==> src/rtl/m_ctrl_fsm.sv <==
// Multicycle MIPS-subset control unit: decodes IR + zero into the per-state
// control word for M_datapath, with MIO handshake gating on memory states.
module m_ctrl_fsm #(
  parameter int N_STATE_W = 4
) (
  input  logic                 clk,
  input  logic                 reset,
  input  logic [31:0]          Inst,
  input  logic                 zero,
  input  logic                 MIO_ready,
  output logic                 PCWrite,
  output logic                 PCWriteCond,
  output logic                 Branch,
  output logic                 IorD,
  output logic                 IRWrite,
  output logic                 MemRW,
  output logic                 CPU_MIO,
  output logic [1:0]           MemtoReg,
  output logic [1:0]           RegDst,
  output logic                 RegWrite,
  output logic                 ALUSrcA,
  output logic [1:0]           ALUSrcB,
  output logic [1:0]           PCSource,
  output logic [2:0]           ALU_operation,
  output logic                 illegal,
  output logic [N_STATE_W-1:0] state_out
);

  typedef enum logic [3:0] {
    S_IF  = 4'd0,  S_ID  = 4'd1,  S_MA  = 4'd2,  S_MR  = 4'd3,
    S_LWB = 4'd4,  S_MW  = 4'd5,  S_REX = 4'd6,  S_RWB = 4'd7,
    S_BR  = 4'd8,  S_J   = 4'd9,  S_IEX = 4'd10, S_IWB = 4'd11,
    S_JAL = 4'd12, S_JR  = 4'd13, S_LUI = 4'd14
  } state_t;

  localparam logic [5:0] OP_RTYPE = 6'b000000, OP_LW  = 6'b100011,
                         OP_SW    = 6'b101011, OP_BEQ = 6'b000100,
                         OP_BNE   = 6'b000101, OP_J   = 6'b000010,
                         OP_JAL   = 6'b000011, OP_LUI = 6'b001111,
                         FN_JR    = 6'b001000;

  state_t     state, nxt;
  logic [5:0] opcode, funct;
  logic       r_ok, i_ok, id_ok;
  logic [2:0] r_op, i_op;
  logic       unused_bits;

  assign opcode      = Inst[31:26];
  assign funct       = Inst[5:0];
  // zero is consumed by the datapath's PCWriteCond qualifier, not here
  assign unused_bits = ^{zero, Inst[25:6]};
  assign state_out   = N_STATE_W'(state);

  always_comb begin
    r_ok = 1'b1;
    r_op = 3'b010;
    case (funct)
      6'b100000: r_op = 3'b010;
      6'b100010: r_op = 3'b110;
      6'b100100: r_op = 3'b000;
      6'b100101: r_op = 3'b001;
      6'b100110: r_op = 3'b011;
      6'b100111: r_op = 3'b100;
      6'b101010: r_op = 3'b111;
      6'b000010: r_op = 3'b101;
      default:   r_ok = 1'b0;
    endcase
    i_ok = 1'b1;
    i_op = 3'b010;
    case (opcode)
      6'b001000: i_op = 3'b010;
      6'b001010: i_op = 3'b111;
      6'b001100: i_op = 3'b000;
      6'b001101: i_op = 3'b001;
      default:   i_ok = 1'b0;
    endcase
    case (opcode)
      OP_RTYPE:                                      id_ok = r_ok || (funct == FN_JR);
      OP_LW, OP_SW, OP_BEQ, OP_BNE, OP_J, OP_JAL, OP_LUI: id_ok = 1'b1;
      default:                                       id_ok = i_ok;
    endcase
  end

  always_comb begin
    nxt = S_IF;
    case (state)
      S_IF: nxt = MIO_ready ? S_ID : S_IF;
      S_ID: begin
        if (!id_ok) nxt = S_IF;
        else begin
          case (opcode)
            OP_RTYPE:     nxt = (funct == FN_JR) ? S_JR : S_REX;
            OP_LW, OP_SW: nxt = S_MA;
            OP_BEQ, OP_BNE: nxt = S_BR;
            OP_J:         nxt = S_J;
            OP_JAL:       nxt = S_JAL;
            OP_LUI:       nxt = S_LUI;
            default:      nxt = S_IEX;
          endcase
        end
      end
      S_MA:  nxt = (opcode == OP_SW) ? S_MW : S_MR;
      S_MR:  nxt = MIO_ready ? S_LWB : S_MR;
      S_MW:  nxt = MIO_ready ? S_IF : S_MW;
      S_REX: nxt = S_RWB;
      S_IEX: nxt = S_IWB;
      default: nxt = S_IF;
    endcase
  end

  always_ff @(posedge clk or negedge reset) begin
    if (!reset) state <= S_IF;
    else        state <= nxt;
  end

  always_comb begin
    PCWrite       = 1'b0;
    PCWriteCond   = 1'b0;
    Branch        = 1'b0;
    IorD          = 1'b0;
    IRWrite       = 1'b0;
    MemRW         = 1'b0;
    CPU_MIO       = 1'b0;
    MemtoReg      = 2'b00;
    RegDst        = 2'b00;
    RegWrite      = 1'b0;
    ALUSrcA       = 1'b0;
    ALUSrcB       = 2'b00;
    PCSource      = 2'b00;
    ALU_operation = 3'b010;
    illegal       = 1'b0;
    case (state)
      S_IF: begin
        CPU_MIO = 1'b1;
        ALUSrcB = 2'b01;
        PCWrite = MIO_ready;
        IRWrite = MIO_ready;
      end
      S_ID: begin
        ALUSrcB = 2'b11;
        illegal = !id_ok;
      end
      S_MA: begin
        ALUSrcA = 1'b1;
        ALUSrcB = 2'b10;
      end
      S_MR: begin
        CPU_MIO = 1'b1;
        IorD    = 1'b1;
      end
      S_LWB: begin
        RegWrite = 1'b1;
        MemtoReg = 2'b01;
      end
      S_MW: begin
        CPU_MIO = 1'b1;
        IorD    = 1'b1;
        MemRW   = MIO_ready;
      end
      S_REX: begin
        ALUSrcA       = 1'b1;
        ALU_operation = r_op;
      end
      S_RWB: begin
        RegWrite      = 1'b1;
        RegDst        = 2'b01;
        ALU_operation = r_op;
      end
      S_BR: begin
        ALUSrcA       = 1'b1;
        ALU_operation = 3'b110;
        PCWriteCond   = 1'b1;
        PCSource      = 2'b01;
        Branch        = (opcode == OP_BEQ);
      end
      S_J: begin
        PCWrite  = 1'b1;
        PCSource = 2'b10;
      end
      S_JAL: begin
        PCWrite  = 1'b1;
        PCSource = 2'b10;
        RegWrite = 1'b1;
        RegDst   = 2'b10;
        MemtoReg = 2'b11;
      end
      S_JR: begin
        PCWrite  = 1'b1;
        PCSource = 2'b11;
      end
      S_IEX: begin
        ALUSrcA       = 1'b1;
        ALUSrcB       = 2'b10;
        ALU_operation = i_op;
      end
      S_IWB: begin
        RegWrite      = 1'b1;
        ALU_operation = i_op;
      end
      S_LUI: begin
        RegWrite = 1'b1;
        MemtoReg = 2'b10;
      end
      default: ;
    endcase
    // state already reads IF during reset; only the enables need masking
    if (!reset) begin
      PCWrite     = 1'b0;
      PCWriteCond = 1'b0;
      IRWrite     = 1'b0;
      RegWrite    = 1'b0;
      MemRW       = 1'b0;
      CPU_MIO     = 1'b0;
      illegal     = 1'b0;
    end
  end

endmodule
==> config.mk <==
export PLATFORM = ihp-sg13g2
export DESIGN_NAME = m_ctrl_fsm
export DESIGN_NICKNAME = d
export VERILOG_FILES = /design/src/rtl/m_ctrl_fsm.sv
export SDC_FILE = /design/constraint.sdc
export NUM_CORES = 1
export LEC_CHECK = 0
export BUFFER_PORTS_ARGS = -buffer_cell sg13g2_buf_2
export CORE_AREA = 18 18 81 84
export CTS_CLUSTER_SIZE = 5
export DETAILED_ROUTE_END_ITERATION = 6
export DIE_AREA = 0 0 99 102
export GPL_TIMING_DRIVEN = 0
export PLACE_DENSITY = 0.8
export SLEW_MARGIN = 20
export SYNTH_ARGS = -nofsm -noshare
export SYNTH_HDL_FRONTEND = slang
export SYNTH_SLANG_ARGS = --single-unit
==> constraint.sdc <==
create_clock -name clk -period 1.15 [get_ports clk]
set_input_delay 0 -clock clk [delete_from_list [all_inputs] [get_ports clk]]
set_output_delay 0 -clock clk [all_outputs]
set_load 0.01 [all_outputs]
==> ihp-sg13g2_excerpts/config.mk <==
# Excerpt of ihp-sg13g2/config.mk
# The design's config.mk overrides what is set with ?=.
export DONT_USE_CELLS += \
sg13g2_lgcp_1 \
sg13g2_sighold \
sg13g2_slgcp_1 \
sg13g2_dfrbp_2
export CORE_MARGIN ?= 17.5
export PLACE_DENSITY ?= 0.65
export MIN_ROUTING_LAYER    ?= Metal2
export MAX_ROUTING_LAYER    ?= Metal5
==> ihp-sg13g2_excerpts/tech.lef <==
# Excerpt of ihp-sg13g2/lef/sg13g2_tech.lef
LAYER Metal2
  TYPE ROUTING ;
  DIRECTION VERTICAL ;
  PITCH 0.48 ;
  WIDTH 0.20 ;
END Metal2
LAYER Metal3
  TYPE ROUTING ;
  DIRECTION HORIZONTAL ;
  PITCH 0.42 ;
  WIDTH 0.20 ;
END Metal3
LAYER Metal4
  TYPE ROUTING ;
  DIRECTION VERTICAL ;
  PITCH 0.48 ;
  WIDTH 0.20 ;
END Metal4
LAYER Metal5
  TYPE ROUTING ;
  DIRECTION HORIZONTAL ;
  PITCH 0.42 ;
  WIDTH 0.20 ;
END Metal5
# Excerpt of ihp-sg13g2/lef/sg13g2_stdcell.lef
SITE CoreSite
  CLASS CORE ;
  SIZE 0.48 BY 3.78 ;
END CoreSite
==> ihp-sg13g2_excerpts/setRC.tcl <==
# Excerpt of ihp-sg13g2/setRC.tcl
# Resistance in kohm and capacitance in pF, per um of wire. Final timing uses extracted values instead.
set_layer_rc -layer Metal2 -resistance 2.53519E-03 -capacitance 1.69121E-04
set_layer_rc -layer Metal3 -resistance 1.54329E-03 -capacitance 1.82832E-04
set_layer_rc -layer Metal4 -resistance 6.31424E-04 -capacitance 1.66454E-04
set_layer_rc -layer Metal5 -resistance 6.84051E-04 -capacitance 8.57431E-05
set_wire_rc -signal -resistance 2.07259E-03 -capacitance 1.73072E-04
set_wire_rc -clock -resistance 2.48603E-03 -capacitance 1.44812E-04
==> ihp-sg13g2_excerpts/cells.lib <==
/* An excerpt, not the whole library; the values are those that the flow read. Cells: for some kinds
   of gate, the type with the most total area after synthesis (run 1). It also covers part of the
   worst setup path after layout (run 1). Delay tables are given for some arcs of that path. Other
   cells, attributes and tables are omitted. */
/* ihp-sg13g2/lib/sg13g2_stdcell_typ_1p20V_25C.lib */
library (sg13g2_stdcell_typ_1p20V_25C) {
  delay_model : table_lookup;
  capacitive_load_unit (1,pf);
  leakage_power_unit : "1pW";
  time_unit : "1ns";
  voltage_unit : "1V";
  input_threshold_pct_fall : 50;
  input_threshold_pct_rise : 50;
  nom_temperature : 25;
  nom_voltage : 1.2;
  output_threshold_pct_fall : 50;
  output_threshold_pct_rise : 50;
  slew_lower_threshold_pct_fall : 20;
  slew_lower_threshold_pct_rise : 20;
  slew_upper_threshold_pct_fall : 80;
  slew_upper_threshold_pct_rise : 80;
  operating_conditions (sg13g2_stdcell_typ_1p20V_25C) {
    process : 1;
    temperature : 25;
    voltage : 1.2;
  }
  lu_table_template (TIMING_DELAY_7x7ds1) {
    variable_1 : input_net_transition;
    variable_2 : total_output_net_capacitance;
  }
  cell (sg13g2_dfrbpq_1) {
    area : 48.9888;
    cell_leakage_power : 510.516;
    pin (Q) {
      direction : "output";
      function : "IQ";
      max_capacitance : 0.3;
    }
    pin (CLK) {
      direction : "input";
      capacitance : 0.00276968;
      rise_capacitance : 0.00296935;
      fall_capacitance : 0.00253673;
    }
    pin (D) {
      direction : "input";
      capacitance : 0.00141962;
      rise_capacitance : 0.00140953;
      fall_capacitance : 0.00142972;
    }
    pin (RESET_B) {
      direction : "input";
      capacitance : 0.00508666;
      rise_capacitance : 0.00509659;
      fall_capacitance : 0.00507838;
    }
    ff (IQ,IQN) {
      clear : "RESET_B'";
      clocked_on : "CLK";
      next_state : "D";
    }
  }
  cell (sg13g2_dfrbpq_2) {
    area : 50.8032;
    pin (Q) {
      direction : "output";
      function : "IQ";
      max_capacitance : 0.6;
      timing () {
        related_pin : "CLK";
        timing_sense : non_unate;
        timing_type : rising_edge;
        cell_rise (TIMING_DELAY_7x7ds1) {
          index_1 ("0.0186, 0.0966, 0.174, 0.3294, 0.6408, 1.263, 2.5074");
          index_2 ("0.001, 0.0468, 0.078, 0.1296, 0.216, 0.36, 0.6");
          values ( \
            "0.167479, 0.239245, 0.282804, 0.354412, 0.474129, 0.673521, 1.006", \
            "0.205028, 0.276785, 0.320311, 0.392013, 0.511729, 0.711206, 1.04357", \
            "0.230715, 0.302456, 0.345941, 0.417511, 0.537241, 0.736556, 1.0695", \
            "0.269105, 0.340814, 0.384362, 0.455974, 0.575667, 0.774967, 1.10725", \
            "0.3243, 0.396061, 0.439583, 0.511148, 0.630938, 0.830225, 1.16242", \
            "0.400433, 0.47233, 0.515871, 0.587529, 0.707205, 0.906748, 1.23883", \
            "0.502744, 0.575123, 0.618683, 0.690349, 0.810033, 1.00941, 1.34157" \
          );
        }
      }
    }
    pin (CLK) {
      direction : "input";
      capacitance : 0.00277906;
      rise_capacitance : 0.00297907;
      fall_capacitance : 0.00254571;
    }
    pin (D) {
      direction : "input";
      capacitance : 0.00142328;
      rise_capacitance : 0.00141333;
      fall_capacitance : 0.00143324;
    }
    pin (RESET_B) {
      direction : "input";
      capacitance : 0.00513072;
      rise_capacitance : 0.00514108;
      fall_capacitance : 0.00512209;
    }
    ff (IQ,IQN) {
      clear : "RESET_B'";
      clocked_on : "CLK";
      next_state : "D";
    }
  }
  cell (sg13g2_nor2_1) {
    area : 7.2576;
    cell_leakage_power : 82.9235;
    pin (Y) {
      direction : "output";
      function : "!(A+B)";
      max_capacitance : 0.3;
    }
    pin (A) {
      direction : "input";
      capacitance : 0.00304068;
      rise_capacitance : 0.00301218;
      fall_capacitance : 0.00306918;
    }
    pin (B) {
      direction : "input";
      capacitance : 0.00291906;
      rise_capacitance : 0.00299277;
      fall_capacitance : 0.00284534;
    }
  }
  cell (sg13g2_o21ai_1) {
    area : 9.072;
    cell_leakage_power : 126.64;
    pin (Y) {
      direction : "output";
      function : "!((A1+A2)*B1)";
      max_capacitance : 0.3;
      timing () {
        related_pin : "A1";
        timing_sense : negative_unate;
        timing_type : combinational;
        cell_rise (TIMING_DELAY_7x7ds1) {
          index_1 ("0.0186, 0.0966, 0.174, 0.3294, 0.6408, 1.263, 2.5074");
          index_2 ("0.001, 0.0234, 0.039, 0.0648, 0.108, 0.18, 0.3");
          values ( \
            "0.0668415, 0.223627, 0.330984, 0.508018, 0.804765, 1.29807, 2.12143", \
            "0.0953483, 0.256032, 0.363672, 0.540956, 0.837477, 1.33134, 2.15476", \
            "0.113884, 0.283765, 0.391799, 0.569293, 0.86581, 1.36012, 2.18272", \
            "0.14018, 0.334521, 0.447091, 0.626565, 0.923634, 1.41808, 2.24234", \
            "0.177062, 0.419033, 0.545726, 0.737104, 1.04045, 1.5361, 2.35958", \
            "0.230108, 0.545586, 0.69841, 0.92049, 1.25197, 1.76604, 2.59242", \
            "0.311662, 0.729801, 0.929623, 1.20332, 1.59581, 2.17108, 3.04503" \
          );
        }
      }
    }
    pin (A1) {
      direction : "input";
      capacitance : 0.00337155;
      rise_capacitance : 0.00346418;
      fall_capacitance : 0.00327892;
    }
    pin (A2) {
      direction : "input";
      capacitance : 0.0033406;
      rise_capacitance : 0.00352754;
      fall_capacitance : 0.00315366;
    }
    pin (B1) {
      direction : "input";
      capacitance : 0.00320963;
      rise_capacitance : 0.00329962;
      fall_capacitance : 0.00311964;
    }
  }
}
== Cells and area after synthesis (run 1), for the excerpt's cell types ==
Cells by type
  dfrbpq_1: number 4, area of all instances 196.0 um2
  o21ai_1: number 19, area of all instances 172.4 um2
  nor2_1: number 22, area of all instances 159.7 um2
  types not in the excerpt (27): number 102, area of all instances 970.4 um2
  all cells: number 147, area of all instances 1498.4 um2

== Worst setup path after layout (run 1), arc by arc ==
Loads are pin plus wire capacitance. Wire resistance can move a delay away from a plain table lookup.
Start of the path
  kind: reg-to-output
  clock arrival at the launching flip-flop: 0.1354 ns
Arcs
  dfrbpq_2: arc CLK to Q, edges rise to rise, input wire delay 0.0000 ns, input transition 0.0288 ns, fanout 2, output load 0.0121 pF, cell delay 0.1897 ns
  buf_8: arc A to X, edges rise to rise, input wire delay 0.0001 ns, input transition 0.0384 ns, fanout 7, output load 0.0318 pF, cell delay 0.0774 ns
  buf_4: arc A to X, edges rise to rise, input wire delay 0.0005 ns, input transition 0.0292 ns, fanout 3, output load 0.0187 pF, cell delay 0.0910 ns
  buf_8: arc A to X, edges rise to rise, input wire delay 0.0002 ns, input transition 0.0353 ns, fanout 6, output load 0.0246 pF, cell delay 0.0731 ns
  nand4_1: arc B to Y, edges rise to fall, input wire delay 0.0006 ns, input transition 0.0259 ns, fanout 2, output load 0.0094 pF, cell delay 0.1402 ns
  inv_1: arc A to Y, edges fall to rise, input wire delay 0.0001 ns, input transition 0.1374 ns, fanout 1, output load 0.0065 pF, cell delay 0.0695 ns
  nand2_2: arc B to Y, edges rise to fall, input wire delay 0.0001 ns, input transition 0.0541 ns, fanout 1, output load 0.0047 pF, cell delay 0.0528 ns
  o21ai_1: arc A1 to Y, edges fall to rise, input wire delay 0.0001 ns, input transition 0.0372 ns, fanout 1, output load 0.0065 pF, cell delay 0.1125 ns
  buf_2: arc A to X, edges rise to rise, input wire delay 0.0001 ns, input transition 0.1024 ns, fanout 1, output load 0.0135 pF, cell delay 0.1146 ns
End of the path
  data arrival time: 1.0581 ns
  required time: 1.1500 ns
  path slack: 0.0919 ns

==> results of run 1 <==
[per-stage QoR]
step	TNS [ns]	total power (W)
2_1_floorplan	0	0.000759
3_3_place_gp	0	0.00102
3_5_place_dp	0	0.00106
4_1_cts	0	0.00116
5_1_grt	-0.0318	0.00138
6_report	0	0.00126
[layout by cell type (no fill, tap or decap), types with 2 or more instances in the layout]
master    instances
buf_2            46
nor2_1           21
o21ai_1          19
inv_1            12
buf_1            11
nand2_1           9
a21oi_1           9
nand2b_1          8
nor3_1            8
a22oi_1           7
nand3_1           6
nor3_2            4
or2_1             4
nor4_1            4
buf_8             3
and2_1            3
nand2_2           3
xnor2_1           3
nand4_1           3
dfrbpq_2          3
buf_4             2
a21o_1            2
nor2_2            2
nor2b_1           2
and3_1            2
[final timing paths]
kind / start / endpoint / depth (start not counted)
max: state_out[2]$_DFF_PN0_ / ALU_operation[2] / 8
min: reset / state_out[2]$_DFF_PN0_ / 1
max reg2reg: state_out[0]$_DFF_PN0_ / state_out[0]$_DFF_PN0_ / 7
min reg2reg: state_out[0]$_DFF_PN0_ / state_out[3]$_DFF_PN0_ / 3
max in group asynchronous: reset / state_out[3]$_DFF_PN0_ / 1
min in group clk: Inst[30] / state_out[2]$_DFF_PN0_ / 3
[cells in the mapped netlist, drive strengths merged]
| cell type | count | area [sq um] |
|---|---|---|
| nand2b | 9 | 87.1 |
| o21ai | 19 | 172 |
| nor3 | 12 | 123 |
| and3 | 2 | 25.4 |
| or2 | 4 | 36.3 |
| nand2 | 12 | 87.1 |
| nand3b | 1 | 12.7 |
| or3 | 2 | 27.2 |
| inv | 13 | 72.6 |
| and2 | 3 | 27.2 |
| nand4 | 3 | 32.7 |
| nor4 | 4 | 43.5 |
| a21o | 2 | 25.4 |
| buf | 6 | 70.8 |
| a22oi | 7 | 75.9 |
| nor2b | 2 | 18.1 |
| xnor2 | 3 | 43.5 |
| a221oi | 1 | 14.5 |
| nand3 | 6 | 54.4 |
| nor2 | 23 | 171 |
| dfrbpq | 4 | 196 |
| a21oi | 9 | 81.6 |
[power by group through the flow]
| stage | combinational (W) | clock, W | sequential [W] |
|---|---|---|---|
| 2_1_floorplan | 0.000463 | 0 | 0.000296 |
| 3_3_place_gp | 0.000730 | 0 | 0.000294 |
| 3_5_place_dp | 0.000763 | 0 | 0.000297 |
| 4_1_cts | 0.000774 | 0.0000875 | 0.000295 |
| 5_1_grt | 0.000975 | 0.0000974 | 0.000306 |
| 6_report | 0.000870 | 0.0000844 | 0.000301 |
[area by class of cell]
| cell class | instances | area (sq um) |
|---|---|---|
| buffer | 6 | 87.1 |
| inverter | 13 | 72.6 |
| multi-input combinational | 124 | 1190 |
| clock buffer | 3 | 27.2 |
| sequential | 4 | 201 |
| fill | 271 | 1950 |
| timing repair buffer | 53 | 483 |
[timing repair]
item / in CTS / in global routing
setup endpoints to repair: 5 / 11
pin swaps: 1 / 2
resized for setup: 3 / 17
setup buffers: 1 / 9
[kinds of logic (layout without fill, tap and decap cells)]
family,Yosys count,after routing
AOI/OAI and AO/OA,38,38
xor gates and xnor gates,3,3
buffers and inverters,19,75
DFF,4,4
and+or+nand+nor,83,83
[worst reg2reg max path, delay by kind of cell, from the launching register on]
kind                   cells  stage delay [ns]
flip-flops                 1             0.21
AO/OA/AOI/OAI              2             0.16
buffers and inverters      2             0.23
AND/OR/NAND/NOR            3             0.29
[metal layers]
metal / part of all wire, % / vias up / global-route usage, %
Metal1: - / 628 / -
Metal2: 52 / 549 / 14.3
Metal3: 45 / 32 / 9.44
Metal4: 3.3 / 0 / 0.0470
Metal5: 0 / - / 0
==> flow_summary.json, run 1 <==
{
  "status": "finished clean",
  "comb_power_share_pct": 69.3,
  "final_area_sq_um": 2060,
  "pwr-share-clk_pct": 6.7,
  "placed_area_sq_um": 1880,
  "grt_pass1_vias": 1213,
  "synth_comb_area_leader": "simple AND/OR/NAND/NOR gates",
  "area_growth_pct": 37.4,
  "period_needed_ns": 1.06,
  "synth-simple-area-share_pct": 49.8,
  "worst_slew_pin_slew_ns": 0.201,
  "ant_nets": 0,
  "slowest_stage": "dfrbpq_2",
  "synth_mux_area_share_pct": 0,
  "grt_first_pass_wirelength_um": 6880,
  "cpLargestDelayFamily": "buffers and inverters",
  "synth_compound_area_share_pct": 24.7,
  "drt-metal2-wl_um": 2200,
  "powerDensity_nw_per_um2": 610,
  "irDropWorstVdd_v": 0.00374,
  "dr.pass1.iters": 4,
  "instances_no_fill": 203,
  "clk_latency_ns": 0.14,
  "totalWireLength_um": 4260,
  "antenna_found_initial": 0,
  "final_nets": 241,
  "cts_tree": "done",
  "dp_slack_ns": 0.0228,
  "grt_usage_pct": 5.84,
  "hold-worst-slack_ns": 0.0782,
  "wl_per_cell_um": 21.0,
  "fin_util_pct": 51.4,
  "grt_max_degree": 9,
  "drtIter0Drc": 104,
  "final_layout_size_suffix_gt1_share_pct": 32.5,
  "vias": 1209,
  "critPathBufInv": 5,
  "cts_buffer_depth": 2,
  "drv_fanout": 0,
  "end_kind": "output port",
  "coreArea_sq_um": 4010,
  "synth_area_per_cell_sq_um": 10.2,
  "cp_slowest_stage_delay_ns": 0.19,
  "syn_nets": 183,
  "fmax_ghz": 0.945,
  "critical_path.cell_chain": "buf_8 -> buf_4 -> buf_8 -> nand4_1 -> inv_1 -> nand2_2 -> o21ai_1 -> buf_2",
  "postSynthCellCount": 147,
  "num_antenna_cells": 0,
  "ctsHoldBuffers": 0,
  "die_w_um": 99,
  "cts_num_sinks": 4,
  "drv_slew": 0,
  "drc": 0,
  "synth-xor-area-share_pct": 2.91,
  "ys_types": 30,
  "pwr-share-seq_pct": 23.9,
  "crit_type": "reg -> out",
  "period_share_pct": 92.0,
  "drv_cap": 0,
  "htree_levels": 1,
  "vias_per_cell": 5.96,
  "arrival_ns": 1.06,
  "crit_top_cell": "buf_8",
  "timing.final.setup_violations": 0,
  "synth_seq_cells": 4,
  "crit_fanout": 7,
  "wl_metal3_um": 1910,
  "grt-ovfl-total": 0,
  "critPathLaunchType": "flip-flop",
  "p_switching_w": 0.000550,
  "die_h_um": 102,
  "clockRootBuffer": "buf_2",
  "p_leak_nw": 130,
  "hold_violations": 0,
  "die_area_sq_um": 10100,
  "taps": 0,
  "wl_metal4_um": 141,
  "max-slew-margin-rel_pct": 92.0,
  "initial_core_util_pct": 37.4,
  "dp.cells": 190,
  "skew_ns": 0.000550,
  "crit_required_ns": 1.15,
  "port_buffers": 38,
  "switching_share_pct": 43.8,
  "internal_power_w": 0.000705,
  "ys_warn_count": 1,
  "numCtsBuffers": 3,
  "place_hpwl_um": 3330,
  "ys_seq_area_share_pct": 13.1,
  "hp-class": "in -> async",
  "gp_congestion": 0.530,
  "core.rowCount": 17,
  "rrSetupSlack_ns": 0.14,
  "path_clk_slew_ns": 0.03,
  "layout_setup_ws_ns": 0.0919,
  "num_io_pins": 61,
  "largest_reg_flops": 4,
  "netlist_area_sq_um": 1500
}
No activity file was read; power rests on OpenSTA's default activity.
==> run 2, diff against run 1 <==
- MAX_ROUTING_LAYER: unset -> Metal4
==> run 2 against run 1 <==
Sequential power barely moved; total power rose by 0.31%; critical path depth fell by 1; worst hold slack got worse by 0.0019 ns; clock power barely moved; global-route usage rose by 2.2 points; utilization did not move; largest power group unchanged.
==> flow_summary.json, run 2 (synthesized netlist as in run 1, its figures left out) <==
{
  "clockRootBuffer": "buf_2",
  "timing.final.setup_violations": 0,
  "critPathLaunchType": "flip-flop",
  "num_antenna_cells": 0,
  "grt_max_degree": 9,
  "irDropWorstVdd_v": 0.00376,
  "drv_slew": 0,
  "critical_path.cell_chain": "buf_2 -> buf_2 -> nand2_2 -> o21ai_1 -> a22oi_1 -> nor2_1 -> buf_2",
  "die_area_sq_um": 10100,
  "placed_area_sq_um": 1880,
  "port_buffers": 38,
  "fmax_ghz": 0.956,
  "place_hpwl_um": 3330,
  "clk_latency_ns": 0.14,
  "instances_no_fill": 203,
  "ctsHoldBuffers": 0,
  "grt_pass1_vias": 1220,
  "final_area_sq_um": 2060,
  "dp.cells": 190,
  "antenna_found_initial": 0,
  "max-slew-margin-rel_pct": 91.7,
  "die_h_um": 102,
  "cts_buffer_depth": 2,
  "period_needed_ns": 1.05,
  "cts_num_sinks": 4,
  "cts_tree": "done",
  "layout_commonest_cell": "buf_2",
  "vias_per_cell": 5.83,
  "gp_congestion": 0.667,
  "drv_fanout": 0,
  "final_layout_size_suffix_gt1_share_pct": 32.5,
  "initial_core_util_pct": 37.4,
  "drc": 0,
  "taps": 0,
  "largest_reg_flops": 4,
  "cp_slowest_stage_delay_ns": 0.21,
  "mostFrequentLayoutCells": "buf_2, nor2_1, o21ai_1",
  "drv_cap": 0,
  "path_clk_slew_ns": 0.03,
  "die_w_um": 99,
  "crit_required_ns": 1.15,
  "crit_fanout": 8,
  "skew_ns": 0.000460,
  "wl_per_cell_um": 21.1,
  "crit_top_cell": "buf_2",
  "worst_slew_pin_slew_ns": 0.208,
  "num_io_pins": 61,
  "grt-ovfl-total": 0,
  "totalWireLength_um": 4270,
  "grt_usage_pct": 8.06,
  "area_growth_pct": 37.4,
  "htree_levels": 1,
  "final_nets": 241,
  "hp-class": "in -> async",
  "p_leak_nw": 130,
  "slowest_stage": "dfrbpq_2",
  "ant_nets": 0,
  "core.rowCount": 17,
  "dr.pass1.iters": 4,
  "grt_first_pass_wirelength_um": 6900,
  "numCtsBuffers": 3,
  "crit_type": "reg -> out",
  "status": "finished clean",
  "arrival_ns": 1.05,
  "period_share_pct": 90.9,
  "vias": 1183,
  "coreArea_sq_um": 4010,
  "drtIter0Drc": 93,
  "powerDensity_nw_per_um2": 612,
  "end_kind": "output port",
  "hold_violations": 0
}
==> run 2: cell counts in the layout (fill, tap and decap cells not counted) <==
No cell type changed its count.
==> run 2: layer usage <==
layer	vias to the layer above	wire (um)	track usage (%)
Metal1	627	-	-
Metal2	533	2240	14.3
Metal3	23	1910	9.44
Metal4	0	123	0.0470
Metal5	-	0	-
==> run 2: layout make-up <==
cell class	instances	area [sq um]
fillers	271	1950
multi-input cells	124	1190
plain buffers	6	87.1
flip-flops and latches	4	201
clock buffers	3	27.2
repair buffers	53	483
inverters	13	72.6
==> run 2: what timing repair did <==
| item | CTS | global route |
|---|---|---|
| pin swaps | 1 | 2 |
| setup buffers | 1 | 9 |
| setup endpoints to repair | 5 | 11 |
| resized for setup | 3 | 17 |
==> run 2: through the flow <==
stage	total power (W)	setup TNS (ns)	hold slack [ns]	utilization [%]	worst slack, ns
2_1_floorplan	0.000759	0	0.0748	-	0.278
3_3_place_gp	0.00102	0	0.224	46.0	0.144
3_5_place_dp	0.00106	0	0.221	46.9	0.0228
4_1_cts	0.00116	0	0.0775	48.0	0.00745
5_1_grt	0.00138	-0.0321	0.0755	51.4	-0.0321
6_report	0.00126	0	0.0763	51.4	0.104
==> run 2: power by group <==
part,total [W],switching (W),internal [W]
Sequential,0.000301,0.0000375,0.000264
Combinational,0.000874,0.000483,0.000391
Clock,0.0000844,0.0000335,0.0000508
Total,0.00126,0.000554,0.000705
==> run 2: path summary, 6_finish.rpt <==
kind / startpoint / to / slack, ns / depth (start not counted)
max in group asynchronous: reset / state_out[3]$_DFF_PN0_ / 1.05 / 1
min in group clk: Inst[30] / state_out[2]$_DFF_PN0_ / 0.16 / 3
max: state_out[0]$_DFF_PN0_ / RegWrite / 0.10 / 7
max reg2reg: state_out[0]$_DFF_PN0_ / state_out[0]$_DFF_PN0_ / 0.13 / 7
min: reset / state_out[2]$_DFF_PN0_ / 0.08 / 1
min reg2reg: state_out[0]$_DFF_PN0_ / state_out[3]$_DFF_PN0_ / 0.42 / 3
==> run 2: critical path: cells and delay by family, from the launching register on <==
family,cells,cell delay [ns]
flops,1,0.21
buf+inv,3,0.33
compound gates,2,0.22
simple gates,2,0.16
==> run 3, diff against run 2 <==
- clock period: 1.15 -> 1.05 ns (I/O delays scaled with it)
==> run 3 against run 2 <==
Flip-flop and latch count stayed put; non-clock buffer count is 2 lower; sequential power is 13% higher; critical endpoint is now ALU_operation[2].
==> flow_summary.json, run 3 (synthesized netlist as in run 1, its figures left out) <==
{
  "initial_core_util_pct": 37.4,
  "drv_cap": 0,
  "ant_nets": 0,
  "max-slew-margin-rel_pct": 91.6,
  "period_share_pct": 95.6,
  "area_growth_pct": 40.3,
  "place_hpwl_um": 3330,
  "antenna_found_initial": 0,
  "crit_required_ns": 1.05,
  "path_clk_slew_ns": 0.03,
  "taps": 0,
  "drc": 0,
  "worst_slew_pin_slew_ns": 0.209,
  "port_buffers": 38,
  "final_layout_size_suffix_gt1_share_pct": 33.8,
  "cts_num_sinks": 4,
  "period_needed_ns": 1.00,
  "grt_first_pass_wirelength_um": 7050,
  "dp.cells": 190,
  "totalWireLength_um": 4350,
  "arrival_ns": 1.00,
  "num_io_pins": 61,
  "end_kind": "output port",
  "hold_violations": 0,
  "crit_type": "reg -> out",
  "die_area_sq_um": 10100,
  "fmax_ghz": 0.996,
  "numCtsBuffers": 3,
  "timing.final.setup_violations": 0,
  "instances_no_fill": 201,
  "fillCellCount": 263,
  "drtIter0Drc": 111,
  "grt_usage_pct": 8.25,
  "layout_commonest_cell": "buf_2",
  "clk_latency_ns": 0.13,
  "hp-class": "in -> async",
  "cts_buffer_depth": 2,
  "critPathLaunchType": "flip-flop",
  "layout_setup_ws_ns": 0.0457,
  "grt_max_degree": 9,
  "drv_slew": 0,
  "crit_fanout": 6,
  "status": "finished clean",
  "die_h_um": 102,
  "coreArea_sq_um": 4010,
  "dp_slack_ns": -0.0772,
  "vias": 1204,
  "final_nets": 239,
  "htree_levels": 1,
  "die_w_um": 99,
  "grt-ovfl-total": 0,
  "clockRootBuffer": "buf_2",
  "gp_congestion": 0.667,
  "ctsHoldBuffers": 0,
  "p_leak_nw": 130,
  "fin_util_pct": 52.4,
  "skew_ns": 0.000377,
  "num_antenna_cells": 0,
  "irDropWorstVdd_v": 0.00288,
  "largest_reg_flops": 4,
  "wl_per_cell_um": 21.7,
  "grt_pass1_vias": 1230,
  "rsz0062_at_grt": "true",
  "dr.pass1.iters": 4,
  "drv_fanout": 0,
  "powerDensity_nw_per_um2": 681,
  "cts_tree": "done",
  "mostFrequentLayoutCells": "buf_2, nor2_1, o21ai_1",
  "core.rowCount": 17,
  "vias_per_cell": 5.99,
  "finalSetupTns_ns": 0
}
[run 3: changes by cell type in the layout (fill, tap and decap cells not counted), sizes merged]
cell	previous run	this run
buf	62	60
[run 3: final timing paths]
| path | from | to | slack, ns | cells past startpoint |
|---|---|---|---|---|
| worst max-delay path | state_out[2]$_DFF_PN0_ | ALU_operation[2] | 0.05 | 7 |
| worst min-delay path | reset | state_out[2]$_DFF_PN0_ | 0.08 | 1 |
| worst max register to register | state_out[1]$_DFF_PN0_ | state_out[0]$_DFF_PN0_ | 0.08 | 7 |
| worst min register to register | state_out[0]$_DFF_PN0_ | state_out[3]$_DFF_PN0_ | 0.46 | 3 |
| max in group asynchronous | reset | state_out[1]$_DFF_PN0_ | 0.95 | 1 |
| min in group clk | Inst[30] | state_out[2]$_DFF_PN0_ | 0.16 | 3 |
[run 3: final cells by class]
type / instances / area (sq um) / share of cell area [%]
plain buffers: 4 / 65.3 / 3.11
clock buffers: 3 / 27.2 / 1.29
inverters: 13 / 72.6 / 3.45
multi-input cells: 124 / 1200 / 57.0
flip-flops and latches: 4 / 203 / 9.66
repair buffers: 53 / 535 / 25.5
[run 3: metrics by stage]
stage	cell area, sq um	hold WS [ns]	total power, W
finish	2100	0.0793	0.00143
global route	2100	0.0758	0.00156
detailed placement	1880	0.221	0.00116
CTS	1990	0.0774	0.00134
floorplan	1500	0.0748	0.000831
global placement	1840	0.224	0.00112
[run 3: metal layers]
| metal | track usage [%] | vias up | routed length, um |
|---|---|---|---|
| Metal1 | - | 622 | - |
| Metal2 | 14.9 | 557 | 2290 |
| Metal3 | 9.51 | 25 | 1980 |
| Metal4 | 0.0470 | 0 | 91 |
| Metal5 | - | - | 0 |
[run 3: worst max-delay path: stages (launching register included)]
cell      delay (ns)
dfrbpq_2        0.23
buf_8           0.10
buf_16          0.07
nand4_1         0.13
inv_1           0.07
nand2_2         0.05
o21ai_1         0.11
buf_2           0.11
[run 3: power breakdown]
part           internal, W  switching, W
Combinational     0.000474      0.000528
Clock            0.0000556     0.0000366
Sequential        0.000290     0.0000483
Total             0.000820      0.000613
[run 3: what timing repair did]
| action | in CTS | in global routing |
|---|---|---|
| pin swaps | 2 | 5 |
| resized for setup | 15 | 14 |
| cloned | 0 | 0 |
| endpoints found under the hold margin | 0 | 0 |
| setup buffers | 2 | 8 |
| setup endpoints to repair | 11 | 12 |
